`src/rtl/weight_mem_arbiter.sv`:
```
// -----------------------------------------------------------------------------
// weight_mem_arbiter
//
// Shares one single-port weight RAM between three requesters:
//   requester 0 = weight loader, 1 = back-prop, 2 = forward-prop.
// A round-robin choice is made in IDLE (one dead cycle per grant). The chosen
// owner then gets one access per cycle for as long as it keeps req high, up to
// MAX_BURST accesses. After that the grant is released and arbitration runs
// again. Read data comes back from the RAM one cycle after the access. It is
// broadcast on rdata and qualified per requester by rvalid.
//
// Ports
//   clk        in   single clock, all state on rising edge
//   rst        in   synchronous active-high reset
//   req[2:0]   in   per-requester request
//   we[2:0]    in   per-requester write enable (qualified by req)
//   addr       in   3*ADDR_W, slice i belongs to requester i
//   wdata      in   3*DATA_W, slice i belongs to requester i
//   gnt[2:0]   out  registered one-hot grant
//   rvalid     out  per-requester read-data valid
//   rdata      out  read data (mem_rdata passed straight through)
//   mem_en     out  RAM access enable
//   mem_we     out  RAM write enable
//   mem_addr   out  RAM address
//   mem_wdata  out  RAM write data
//   mem_rdata  in   RAM read data, valid one cycle after mem_en
//   busy       out  an owner currently holds the RAM
// -----------------------------------------------------------------------------
module weight_mem_arbiter #(
    parameter int ADDR_W    = 17,
    parameter int DATA_W    = 16,
    parameter int MAX_BURST = 64
) (
    input  logic                  clk,
    input  logic                  rst,
    input  logic [2:0]            req,
    input  logic [2:0]            we,
    input  logic [3*ADDR_W-1:0]   addr,
    input  logic [3*DATA_W-1:0]   wdata,
    output logic [2:0]            gnt,
    output logic [2:0]            rvalid,
    output logic [DATA_W-1:0]     rdata,
    output logic                  mem_en,
    output logic                  mem_we,
    output logic [ADDR_W-1:0]     mem_addr,
    output logic [DATA_W-1:0]     mem_wdata,
    input  logic [DATA_W-1:0]     mem_rdata,
    output logic                  busy
);

    localparam int                BEAT_W   = $clog2(MAX_BURST + 1);
    localparam logic [BEAT_W-1:0] MAX_BEAT = BEAT_W'(MAX_BURST);

    typedef enum logic {
        IDLE,
        OWN
    } state_t;

    state_t              state, state_n;
    logic [1:0]          owner, owner_n;
    logic [1:0]          last_owner, last_owner_n;
    logic [BEAT_W-1:0]   beat, beat_n;
    logic [2:0]          gnt_n;
    logic [2:0]          rvalid_n;
    logic                accept;

    // Requester index 0..2 wraps back to 0 after 2.
    function automatic logic [1:0] next_idx(input logic [1:0] i);
        return (i == 2'd2) ? 2'd0 : i + 2'd1;
    endfunction

    function automatic logic [2:0] onehot(input logic [1:0] i);
        return 3'b001 << i;
    endfunction

    // Owner's request signals, muxed out of the packed per-requester buses.
    logic                own_req;
    logic                own_we;
    logic [ADDR_W-1:0]   own_addr;
    logic [DATA_W-1:0]   own_wdata;

    always_comb begin
        // NOTE: every combinational output gets a default before any branch,
        // so no path leaves it unassigned and no latch is inferred.
        own_req   = 1'b0;
        own_we    = 1'b0;
        own_addr  = '0;
        own_wdata = '0;
        case (owner)
            2'd0: begin
                own_req   = req[0];
                own_we    = we[0];
                own_addr  = addr[0*ADDR_W +: ADDR_W];
                own_wdata = wdata[0*DATA_W +: DATA_W];
            end
            2'd1: begin
                own_req   = req[1];
                own_we    = we[1];
                own_addr  = addr[1*ADDR_W +: ADDR_W];
                own_wdata = wdata[1*DATA_W +: DATA_W];
            end
            2'd2: begin
                own_req   = req[2];
                own_we    = we[2];
                own_addr  = addr[2*ADDR_W +: ADDR_W];
                own_wdata = wdata[2*DATA_W +: DATA_W];
            end
            default: ;
        endcase
    end

    // Round-robin pick: first requester with req set, searching upward from
    // last_owner+1 and wrapping.
    logic [1:0] pick;
    logic [1:0] cand;
    logic       found;

    always_comb begin
        pick  = 2'd0;
        found = 1'b0;
        cand  = next_idx(last_owner);
        for (int k = 0; k < 3; k++) begin
            if (!found && req[cand]) begin
                found = 1'b1;
                pick  = cand;
            end
            cand = next_idx(cand);
        end
    end

    // Next-state logic.
    always_comb begin
        state_n      = state;
        owner_n      = owner;
        last_owner_n = last_owner;
        beat_n       = beat;
        accept       = 1'b0;
        case (state)
            IDLE: begin
                if (|req) begin
                    owner_n = pick;
                    beat_n  = '0;
                    state_n = OWN;
                end
            end
            OWN: begin
                if (own_req) begin
                    // Reset blocks the access itself. The state update is
                    // overridden by the reset branch of the register anyway.
                    accept = !rst;
                    beat_n = beat + BEAT_W'(1);
                    if (beat_n == MAX_BEAT) begin
                        last_owner_n = owner;
                        state_n      = IDLE;
                    end
                end else begin
                    last_owner_n = owner;
                    state_n      = IDLE;
                end
            end
            default: state_n = IDLE;
        endcase

        gnt_n    = (state_n == OWN) ? onehot(owner_n) : 3'b000;
        rvalid_n = (accept && !own_we) ? onehot(owner) : 3'b000;
    end

    // Memory port is driven only in the cycle of an accepted access and is
    // held at zero otherwise. Non-owners therefore never reach it.
    always_comb begin
        mem_en    = accept;
        mem_we    = accept & own_we;
        mem_addr  = accept ? own_addr  : '0;
        mem_wdata = accept ? own_wdata : '0;
    end

    assign rdata = mem_rdata;

    always_ff @(posedge clk) begin
        // NOTE: state registers use non-blocking assignments so every
        // register samples values from before this edge.
        if (rst) begin
            state      <= IDLE;
            owner      <= 2'd0;
            last_owner <= 2'd2;
            beat       <= '0;
            gnt        <= 3'b000;
            busy       <= 1'b0;
            rvalid     <= 3'b000;
        end else begin
            state      <= state_n;
            owner      <= owner_n;
            last_owner <= last_owner_n;
            beat       <= beat_n;
            gnt        <= gnt_n;
            busy       <= (state_n == OWN);
            rvalid     <= rvalid_n;
        end
    end

endmodule

```
`config.mk`:
```
export PLATFORM = ihp-sg13g2
export DESIGN_NAME = weight_mem_arbiter
export DESIGN_NICKNAME = d
export VERILOG_FILES = /design/src/rtl/weight_mem_arbiter.sv
export SDC_FILE = /design/constraint.sdc
export NUM_CORES = 1
export LEC_CHECK = 0
export BUFFER_PORTS_ARGS = -buffer_cell sg13g2_buf_2
export CAP_MARGIN = 25
export CORE_MARGIN = 30
export CORE_UTILIZATION = 25
export CTS_CLUSTER_DIAMETER = 60
export DETAILED_ROUTE_END_ITERATION = 8
export GPL_TIMING_DRIVEN = 0
export HOLD_SLACK_MARGIN = 0.08
export RECOVER_POWER = 100
export SLEW_MARGIN = 20
export SYNTH_ARGS = -nofsm -noshare
export SYNTH_HDL_FRONTEND = slang
export SYNTH_SLANG_ARGS = --single-unit
```
`constraint.sdc`:
```
create_clock -name clk -period 2.8 [get_ports clk]
set_input_delay 0.56 -clock clk [delete_from_list [all_inputs] [get_ports clk]]
set_output_delay 0.56 -clock clk [all_outputs]
set_load 0.05 [all_outputs]
```
==> results of run 1 <==
## synth_stat cells (2+ instances only)
cell type	instances
dfrbpq_1	18
mux2_1	37
buf_16	3
buf_2	3
buf_1	26
nor2_2	30
nand4_1	3
nor4_1	4
nor2_1	14
o21ai_1	11
nand3_1	5
a21oi_1	6
buf_8	2
and3_1	3
or2_1	2
nor2b_1	4
nand2_1	5
and2_1	2
nand2b_1	3
a22oi_1	40
inv_1	15
## cells by family (layout without fill, tap and decap cells)
kind of cell / Yosys count / count (layout) / synth area share
AOI/OAI and AO/OA: 60 / 60 / 0.179
and+or+nand+nor: 81 / 81 / 0.229
muxes: 38 / 38 / 0.197
other: 1 / 18 / 0.00207
DFF: 18 / 18 / 0.251
buffers and inverters: 50 / 237 / 0.141
## worst paths after layout
path,to,slack (ns)
max,mem_en,0.20
min,beat[6],0.33
max reg2reg,gnt[1],1.50
min reg2reg,beat[6],0.33
## state kept, by name, indices dropped and copies added (netlist names)
register    cells
state           1
beat            7
gnt             3
owner           2
last_owner      2
rvalid          3
## worst max-delay path, cell delays in order
cell	delay, ns
buf_2	0.08
mux2_1	0.14
mux2_1	0.22
nand2_1	0.09
buf_8	0.09
buf_1	0.27
buf_16	0.16
buf_1	0.19
inv_1	0.06
buf_1	0.19
## power breakdown
part	switching (mW)	internal [mW]	total (mW)
combinational	0.166	0.128	0.294
sequential	0.00476	0.358	0.363
clock	0.0606	0.0677	0.129
total	0.231	0.554	0.786
## routing by layer
layer	global-route usage	share of wire	vias up
Metal5	0	0	-
Metal4	0.00212	0.025	0
Metal3	0.0858	0.39	52
Metal2	0.168	0.59	1077
Metal1	-	-	1275
## cell type report
cell class / instances / area [µm²] / share of cell area
buffer: 35 / 386 / 0.0746
clock buffer: 5 / 72.6 / 0.0140
sequential: 18 / 882 / 0.170
timing repair buffer: 180 / 1540 / 0.297
clock inverter: 2 / 10.9 / 0.00210
inverter: 15 / 81.6 / 0.0158
tie: 18 / 131 / 0.0252
multi-input combinational: 179 / 2080 / 0.402
==> results.tsv, run 1 <==
stage	metric	value	unit
cts	CTS Buf Count	5	
sta	Peak Freq	385	MHz
placement	Cell Area, Placed	5240	µm²
drt	Remaining DRCs	0	
cts	# clock sinks	18	
yosys	Synth top area share	0.251	
layout	most frequent cells in the layout	128 x buf_2, 83 x buf_1, 40 x a22oi_1	
yosys	cells after synthesis	248	
outcome	status	finished, final reports clean	
yosys	synth top area cells	dfrbpq_1 25%, mux2_1 19%, a22oi_1 12%	
sta	Setup TNS	0	ns
layout	ANT cells	0	
cts	clock-pin slew on the worst setup and hold paths	0.04	ns
layout	Layout area overhead	47.5	%
yosys	syn_area_per_cell	14.2	µm²
yosys	main flop type after synthesis	dfrbpq_1	
drt	via count	2404	
worst_hold_path	worst hold start	beat[6]	
yosys	Unique masters post-synth	33	
floorplanning	# Taps	0	
sta	final hold slack	0.326	ns
sta	skew final	0.00539	ns
grt	first-pass GRT wire length	20800	µm
placement	hpwl dp	13300	µm
worst_setup_path	Crit Path Class	primary input to primary output	
drt	Metal4 Wirelength	371	µm
cts	CTS Hold Buffers Added	0	
drt	WL final	14900	µm
sta	max-fanout violation count	0	
pwr	Power Dens Cells	152	nW/µm²
pwr	Pleak	563	nW
worst_setup_path	critical path peak fanout	8	
placement	Routability Congestion	0.601	
yosys	post-synthesis register bit count	18	
pwr	Tot Pwr	0.786	mW
cts	CTS max path bufs	2	
floorplanning	Core Area	13800	µm²
floorplanning	Rows	31	
drt	wire length on Metal2	8790	µm
cts	post-CTS resize count	0	
worst_setup_path	Worst Setup End Kind	primary output	
placement	Place WS	0.217	ns
sta	max_slew headroom	0.872	
drt	drt pass-1 iters	4	
sta	period utilisation layout	0.929	
layout	final core area utilization	0.375	
worst_hold_path	Hold Crit Class	register to register	
floorplanning	IO Count	181	
sta	minimum clock period	2.60	ns
floorplanning	Die Wd	179	µm
layout	Fillers	944	
yosys	Ys Warns	1	
drt	post-route ant nets	0	
worst_setup_path	Worst Setup SP	req[1]	
pwr	worst vdd ir	1820	µV
sta	setup ws final	0.200	ns
worst_setup_path	Worst setup SP type	primary input	
cts	setup bufs post-CTS	0	
grt	number of global-route vias before repair	2641	
worst_setup_path	reg-to-reg critical path startpoint	owner[0]	
drt	Metal3 wire length	5760	µm
floorplanning	Initial Util	0.254	
placement	PortBufs	164	
drt	1st-iter DRT viols	150	
layout	commonest non-fill, non-tap cell in the layout	buf_2	
cts	TritonCTS clock tree	built	
grt	largest net degree at the start of global routing	9	
worst_hold_path	Min-Delay Path Depth	2	
placement	placed insts	445	
grt	GRT Residual Overflow	0	
worst_setup_path	cells on worst reg2reg path	7	
sta	Hold Fails Final Rpt	0	
layout	share of layout cells above drive strength 1	0.350	
run	Max-Cap Viols	0	
floorplanning	Die Y	179	µm
grt	GRT Resource Usage Total	0.0617	
cts	Skew-Pair Late Insertion Delay	0.19	ns
yosys	leading area contributor after synthesis	dfrbpq_1	
layout	Design Area, Final	5180	µm²
drt	vias per inst	5.32	
sta	Worst-Margin Slew	0.321	ns
grt	antenna violations before repair	0	
sta	Slew Limit Fails	0	
sta	final setup vio count	0	
layout	fin nets	575	
cts	H-tree Lvls	2	
sta	RSZ-0062 raised after global routing	false	
yosys	Post-Syn Area	3510	µm²
worst_setup_path	Data arrival, critical path	2.04	ns
layout	fin cells	452	
drt	drt wl/cell	33.0	µm
worst_setup_path	Critical Path RT	2.24	ns
cts	Root Driver	buf_4	
yosys	register area share after synthesis	0.251	
floorplanning	die area	31900	µm²
Power figures use the tool's default switching activity.
==> run 2: changes to the inputs <==
--- a/config.mk
+++ b/config.mk
@@ -15,4 +15,5 @@
 export HOLD_SLACK_MARGIN = 0.08
 export RECOVER_POWER = 100
+export SKIP_CTS_REPAIR_TIMING = 1
 export SLEW_MARGIN = 20
 export SYNTH_ARGS = -nofsm -noshare
==> constraint.sdc (replaced) <==
create_clock -name clk -period 2.8 [get_ports clk]
set_input_delay 0.84 -clock clk [delete_from_list [all_inputs] [get_ports clk]]
set_output_delay 0.84 -clock clk [all_outputs]
set_load 0.05 [all_outputs]
==> run 2 against run 1 <==
Routed wire length up 0.27%. Combinational power rose by 2%. Global-route usage did not move. Largest cell class unchanged. Highest routed layer is now Metal5. Power grew 0.61%. Hold slack better by 0.0016 ns. Cell count is 0.22% higher. Sequential power about the same.
==> results.tsv, run 2 (same netlist as run 1, synthesis figures left out) <==
stage	metric	value	unit	change
placement	hpwl dp	13300	µm	unchanged
cts	Skew-Pair Late Insertion Delay	0.19	ns	about the same
worst_setup_path	Worst Setup End Kind	primary output		
drt	post-route ant nets	0		unchanged
drt	WL final	15000	µm	+0.27%
sta	Hold Fails Final Rpt	0		unchanged
pwr	Power Dens Cells	151	nW/µm²	-0.37%
placement	placed insts	445		unchanged
worst_setup_path	CP bufs+invs	6		-1
run	Max-Cap Viols	0		unchanged
cts	CTS Buf Count	5		unchanged
placement	Routability Congestion	0.601		unchanged
cts	clock-pin slew on the worst setup and hold paths	0.04	ns	about the same
sta	minimum clock period	2.71	ns	+0.106 ns
worst_setup_path	Data arrival, critical path	1.87	ns	-0.17 ns
drt	drt wl/cell	33.0	µm	about the same
grt	antenna violations before repair	0		unchanged
floorplanning	IO Count	181		unchanged
sta	Setup TNS	0	ns	unchanged
sta	Worst-Margin Slew	0.256	ns	-0.0648 ns
layout	Layout area overhead	49.0	%	
sta	Slew Limit Fails	0		unchanged
worst_setup_path	reg-to-reg critical path startpoint	state		
floorplanning	Rows	31		unchanged
worst_setup_path	slowest CP cell	mux2_2		
layout	Reg area	882	µm²	unchanged
placement	PortBufs	164		unchanged
sta	max-fanout violation count	0		unchanged
sta	period utilisation layout	0.966		+0.0378
floorplanning	Core Area	13800	µm²	unchanged
cts	# clock sinks	18		unchanged
sta	skew final	0.00485	ns	-0.000537 ns
grt	GRT Residual Overflow	0		unchanged
worst_hold_path	worst hold start	beat[6]		
drt	via count	2444		+1.7%
layout	Multi-input gate area	2070	µm²	-0.61%
sta	final setup vio count	0		unchanged
worst_setup_path	Critical Path RT	1.96	ns	-0.28 ns
pwr	Pleak	562	nW	-0.23%
cts	H-tree Lvls	2		unchanged
worst_setup_path	CP delay by family, top	buffers and inverters		
sta	Peak Freq	370	MHz	-3.9%
drt	vias per inst	5.40		+1.4%
pwr	worst vdd ir	2040	µV	+12%
worst_setup_path	slowest stage delay, CP	0.15	ns	-0.12 ns
grt	largest net degree at the start of global routing	9		unchanged
grt	first-pass GRT wire length	20800	µm	unchanged
layout	biggest regs	beat x7, gnt x3, rvalid x3		
layout	max reg flops	7		unchanged
grt	GRT Resource Usage Total	0.0617		unchanged
worst_setup_path	Crit Path Class	primary input to primary output		
drt	1st-iter DRT viols	164		+9.3%
worst_setup_path	critical path, cell by cell	buf_2, mux2_1, mux2_2, nand2_2, buf_8, buf_4, buf_16, buf_4, nor2_1, buf_2		
floorplanning	Die Wd	179	µm	unchanged
layout	most frequent cells in the layout	130 x buf_2, 76 x buf_1, 40 x a22oi_1		
layout	fin cells	453		+0.22%
worst_setup_path	critical path peak fanout	8		unchanged
outcome	status	finished, final reports clean		
worst_hold_path	Hold Crit Class	register to register		
sta	final hold slack	0.328	ns	+0.00161 ns
worst_setup_path	Worst Setup SP	req[1]		
layout	Fillers	938		-0.64%
floorplanning	# Taps	0		unchanged
sta	max_slew headroom	0.898		+0.0258
cts	Root Driver	buf_4		
sta	RSZ-0062 raised after global routing	false		
layout	ANT cells	0		unchanged
cts	CTS max path bufs	2		unchanged
layout	share of layout cells above drive strength 1	0.364		+0.0147
worst_setup_path	Worst setup SP type	primary input		
floorplanning	Die Y	179	µm	unchanged
drt	Remaining DRCs	0		unchanged
layout	fin nets	576		+0.17%
layout	largest reg by FF count	beat		
drt	drt pass-1 iters	4		unchanged
layout	commonest non-fill, non-tap cell in the layout	buf_2		
floorplanning	die area	31900	µm²	unchanged
floorplanning	Initial Util	0.254		unchanged
cts	TritonCTS clock tree	built		
grt	number of global-route vias before repair	2641		unchanged
run 2: power breakdown:
| group | internal, mW | total (mW) | switching [mW] |
|---|---|---|---|
| registers | 0.358 | 0.364 | 0.00503 |
| clock network | 0.0677 | 0.128 | 0.0603 |
| logic | 0.133 | 0.299 | 0.166 |
| total | 0.559 | 0.791 | 0.231 |
run 2: worst min-delay path: stages, from the launching register on:
cell and delay, ns:
dfrbpq_1 0.17, inv_1 0.06, o21ai_1 0.07
run 2: path summary, 6_finish.rpt:
check / slack, ns / to / cells after the start
max: 0.09 / mem_addr[2] / 10
min: 0.33 / beat[6] / 2
max reg2reg: 1.51 / rvalid[0] / 6
min reg2reg: 0.33 / beat[6] / 2
run 2: final cells by class:
type	count	area share
inverters	15	0.0156
multi-input cells	179	0.395
tie cells	18	0.0250
flip-flops and latches	18	0.169
clock inverters	2	0.00208
clock buffers	5	0.0139
repair buffers	181	0.301
plain buffers	35	0.0784
run 2: per-stage QoR:
stage | utilization | worst slack (ns) | power, mW | cell area, µm²
after CTS | 0.385 | -0.360 | 0.804 | 5320
after global routing | 0.378 | 0.0213 | 0.828 | 5230
after global placement | 0.370 | 0.241 | 0.661 | 5120
final | 0.378 | 0.0939 | 0.791 | 5230
after detailed placement | 0.379 | -0.343 | 0.673 | 5240
after floorplan | - | 0.373 | 0.561 | 3640
run 2: routing by layer:
metal / up-vias / global-route usage / wire [µm]
Metal5: - / 0 / 7
Metal4: 2 / 0.00212 / 438
Metal3: 64 / 0.0858 / 5760
Metal2: 1096 / 0.168 / 8760
Metal1: 1282 / - / -
==> run 3: changes to the inputs <==
CORE_UTILIZATION = 31   (was 25)
==> run 3 against run 2 <==
Global-route usage up 0.30 points. Register-to-register slack hardly changed. Cell count unchanged. Routed wire length decreased by 7.3%. Power decreased by 0.93%. Largest cell class unchanged.
==> results.tsv, run 3 (same netlist as run 1, synthesis figures left out) <==
stage	metric	value	unit	change
sta	Slew Limit Fails	0		unchanged
sta	max-fanout violation count	0		unchanged
layout	most frequent cells in the layout	130 x buf_2, 76 x buf_1, 40 x a22oi_1		
floorplanning	Rows	28		-9.7%
worst_setup_path	slowest CP cell	buf_2		
layout	Fillers	732		-22%
layout	largest reg by FF count	beat		
pwr	Pleak	400	nW	-29%
drt	1st-iter DRT viols	95		-42%
floorplanning	IO Count	181		unchanged
pwr	Power Internal	0.559	mW	+0.10%
drt	drt wl/cell	30.6	µm	-7.3%
cts	# clock sinks	18		unchanged
floorplanning	Initial Util	0.313		+0.0590
worst_hold_path	Hold Crit Class	register to register		
cts	clock-pin slew on the worst setup and hold paths	0.04	ns	about the same
floorplanning	Die Y	166	µm	-6.8%
grt	largest net degree at the start of global routing	9		unchanged
pwr	worst vdd ir	2470	µV	+21%
placement	Routability Congestion	0.620		+3.2%
pwr	Power Dens Cells	150	nW/µm²	-0.76%
grt	GRT Resource Usage Total	0.0647		+0.00296
layout	share of layout cells above drive strength 1	0.353		-0.0110
placement	Cell Area, Placed	5240	µm²	unchanged
worst_setup_path	cell repeated most along the worst path	buf_8		
sta	max_slew headroom	0.903		+0.00516
sta	Peak Freq	370	MHz	about the same
floorplanning	die area	27700	µm²	-13%
run	Max-Cap Viols	0		unchanged
grt	number of global-route vias before repair	2514		-4.8%
cts	CTS Buf Count	5		unchanged
sta	final setup vio count	0		unchanged
worst_setup_path	Crit Path Class	primary input to primary output		
sta	Hold Fails Final Rpt	0		unchanged
worst_setup_path	Worst Setup End Kind	primary output		
outcome	status	finished, final reports clean		
floorplanning	Core Area	11200	µm²	-19%
worst_setup_path	CP delay by family, top	buffers and inverters		
grt	GRT Residual Overflow	0		unchanged
drt	vias per inst	5.25		-2.7%
pwr	Clk pwr share	0.160		-0.003
pwr	Tot Pwr	0.783	mW	-0.93%
cts	Skew-Pair Late Insertion Delay	0.18	ns	about the same
worst_setup_path	CP bufs+invs	6		unchanged
placement	Place WS	-0.374	ns	-0.0313 ns
worst_setup_path	critical path, cell by cell	buf_1, nor2b_1, mux2_2, nand2_2, buf_8, buf_8, buf_16, buf_4, nor2_1, buf_2		
cts	TritonCTS clock tree	built		
floorplanning	Die Wd	166	µm	-6.8%
sta	period utilisation layout	0.966		about the same
placement	hpwl dp	12400	µm	-7.2%
pwr	Sw Ratio	0.285		-0.00716
sta	RSZ-0062 raised after global routing	false		
grt	first-pass GRT wire length	19600	µm	-5.6%
cts	H-tree Lvls	2		unchanged
drt	WL final	13900	µm	-7.3%
layout	final core area utilization	0.465		+0.0871
layout	Design Area, Final	5220	µm²	-0.17%
layout	max reg flops	7		unchanged
layout	ANT cells	0		unchanged
floorplanning	# Taps	0		unchanged
worst_setup_path	Data arrival, critical path	1.86	ns	about the same
layout	Multi-input gate area	2050	µm²	-0.88%
layout	Reg area	882	µm²	unchanged
cts	CTS max path bufs	2		unchanged
pwr	Psw	0.223	mW	-3.4%
sta	final hold slack	0.319	ns	-0.00840 ns
drt	Remaining DRCs	0		unchanged
layout	Layout area overhead	48.7	%	
placement	PortBufs	164		unchanged
layout	commonest non-fill, non-tap cell in the layout	buf_2		
worst_setup_path	Worst setup SP type	primary input		
sta	minimum clock period	2.70	ns	-0.00256 ns
drt	drt pass-1 iters	4		unchanged
drt	post-route ant nets	0		unchanged
cts	Root Driver	buf_4		
worst_setup_path	Critical Path RT	1.96	ns	about the same
sta	setup ws final	0.0965	ns	+0.00256 ns
worst_setup_path	critical path peak fanout	8		unchanged
sta	skew final	0.00285	ns	-0.00200 ns
worst_setup_path	slowest stage delay, CP	0.16	ns	about the same
layout	biggest regs	beat x7, gnt x3, rvalid x3		
layout	fin nets	576		unchanged
grt	antenna violations before repair	0		unchanged
pwr	Comb pwr share	0.376		-0.002
pwr	share of power burned in registers	0.464		+0.004
sta	Worst-Margin Slew	0.243	ns	-0.0129 ns
drt	via count	2378		-2.7%
run 3: layout make-up:
class / instances / area share
sequential: 18 / 0.169
clock inverter: 2 / 0.00208
multi-input combinational: 179 / 0.392
tie: 18 / 0.0250
inverter: 15 / 0.0156
clock buffer: 5 / 0.0139
buffer: 35 / 0.0788
timing repair buffer: 181 / 0.303
run 3: power groups by stage:
stage | Clock [mW] | Sequential (mW) | Combinational [mW]
floorplan | 0 | 0.374 | 0.187
global placement | 0 | 0.367 | 0.293
detailed placement | 0 | 0.367 | 0.304
CTS | 0.129 | 0.363 | 0.305
global route | 0.141 | 0.364 | 0.318
finish | 0.125 | 0.363 | 0.295
run 3: per-layer routing:
| metal | wire (µm) | GRT usage | share of wire |
|---|---|---|---|
| Metal3 | 6170 | 0.102 | 0.44 |
| Metal4 | 183 | 0 | 0.013 |
| Metal2 | 7520 | 0.164 | 0.54 |
| Metal5 | 0 | 0 | 0 |
run 3: final timing paths:
path / slack [ns] / cells after the start / from / end
worst max-delay path: 0.1 / 10 / req[2] / mem_addr[15]
worst min-delay path: 0.32 / 2 / beat[6] / beat[6]
worst max register to register: 1.51 / 6 / state / rvalid[0]
worst min register to register: 0.32 / 2 / beat[6] / beat[6]
run 3: tightest hold or removal path: stages (launching register included):
cell      delay [ns]
dfrbpq_1        0.17
inv_1           0.05
o21ai_1         0.06
run 3: per-stage QoR:
stage,instances,TNS [ns]
finish,453,0
global route,453,0
CTS,452,-9.74
detailed placement,445,-9.49
global placement,429,0
floorplan,265,0
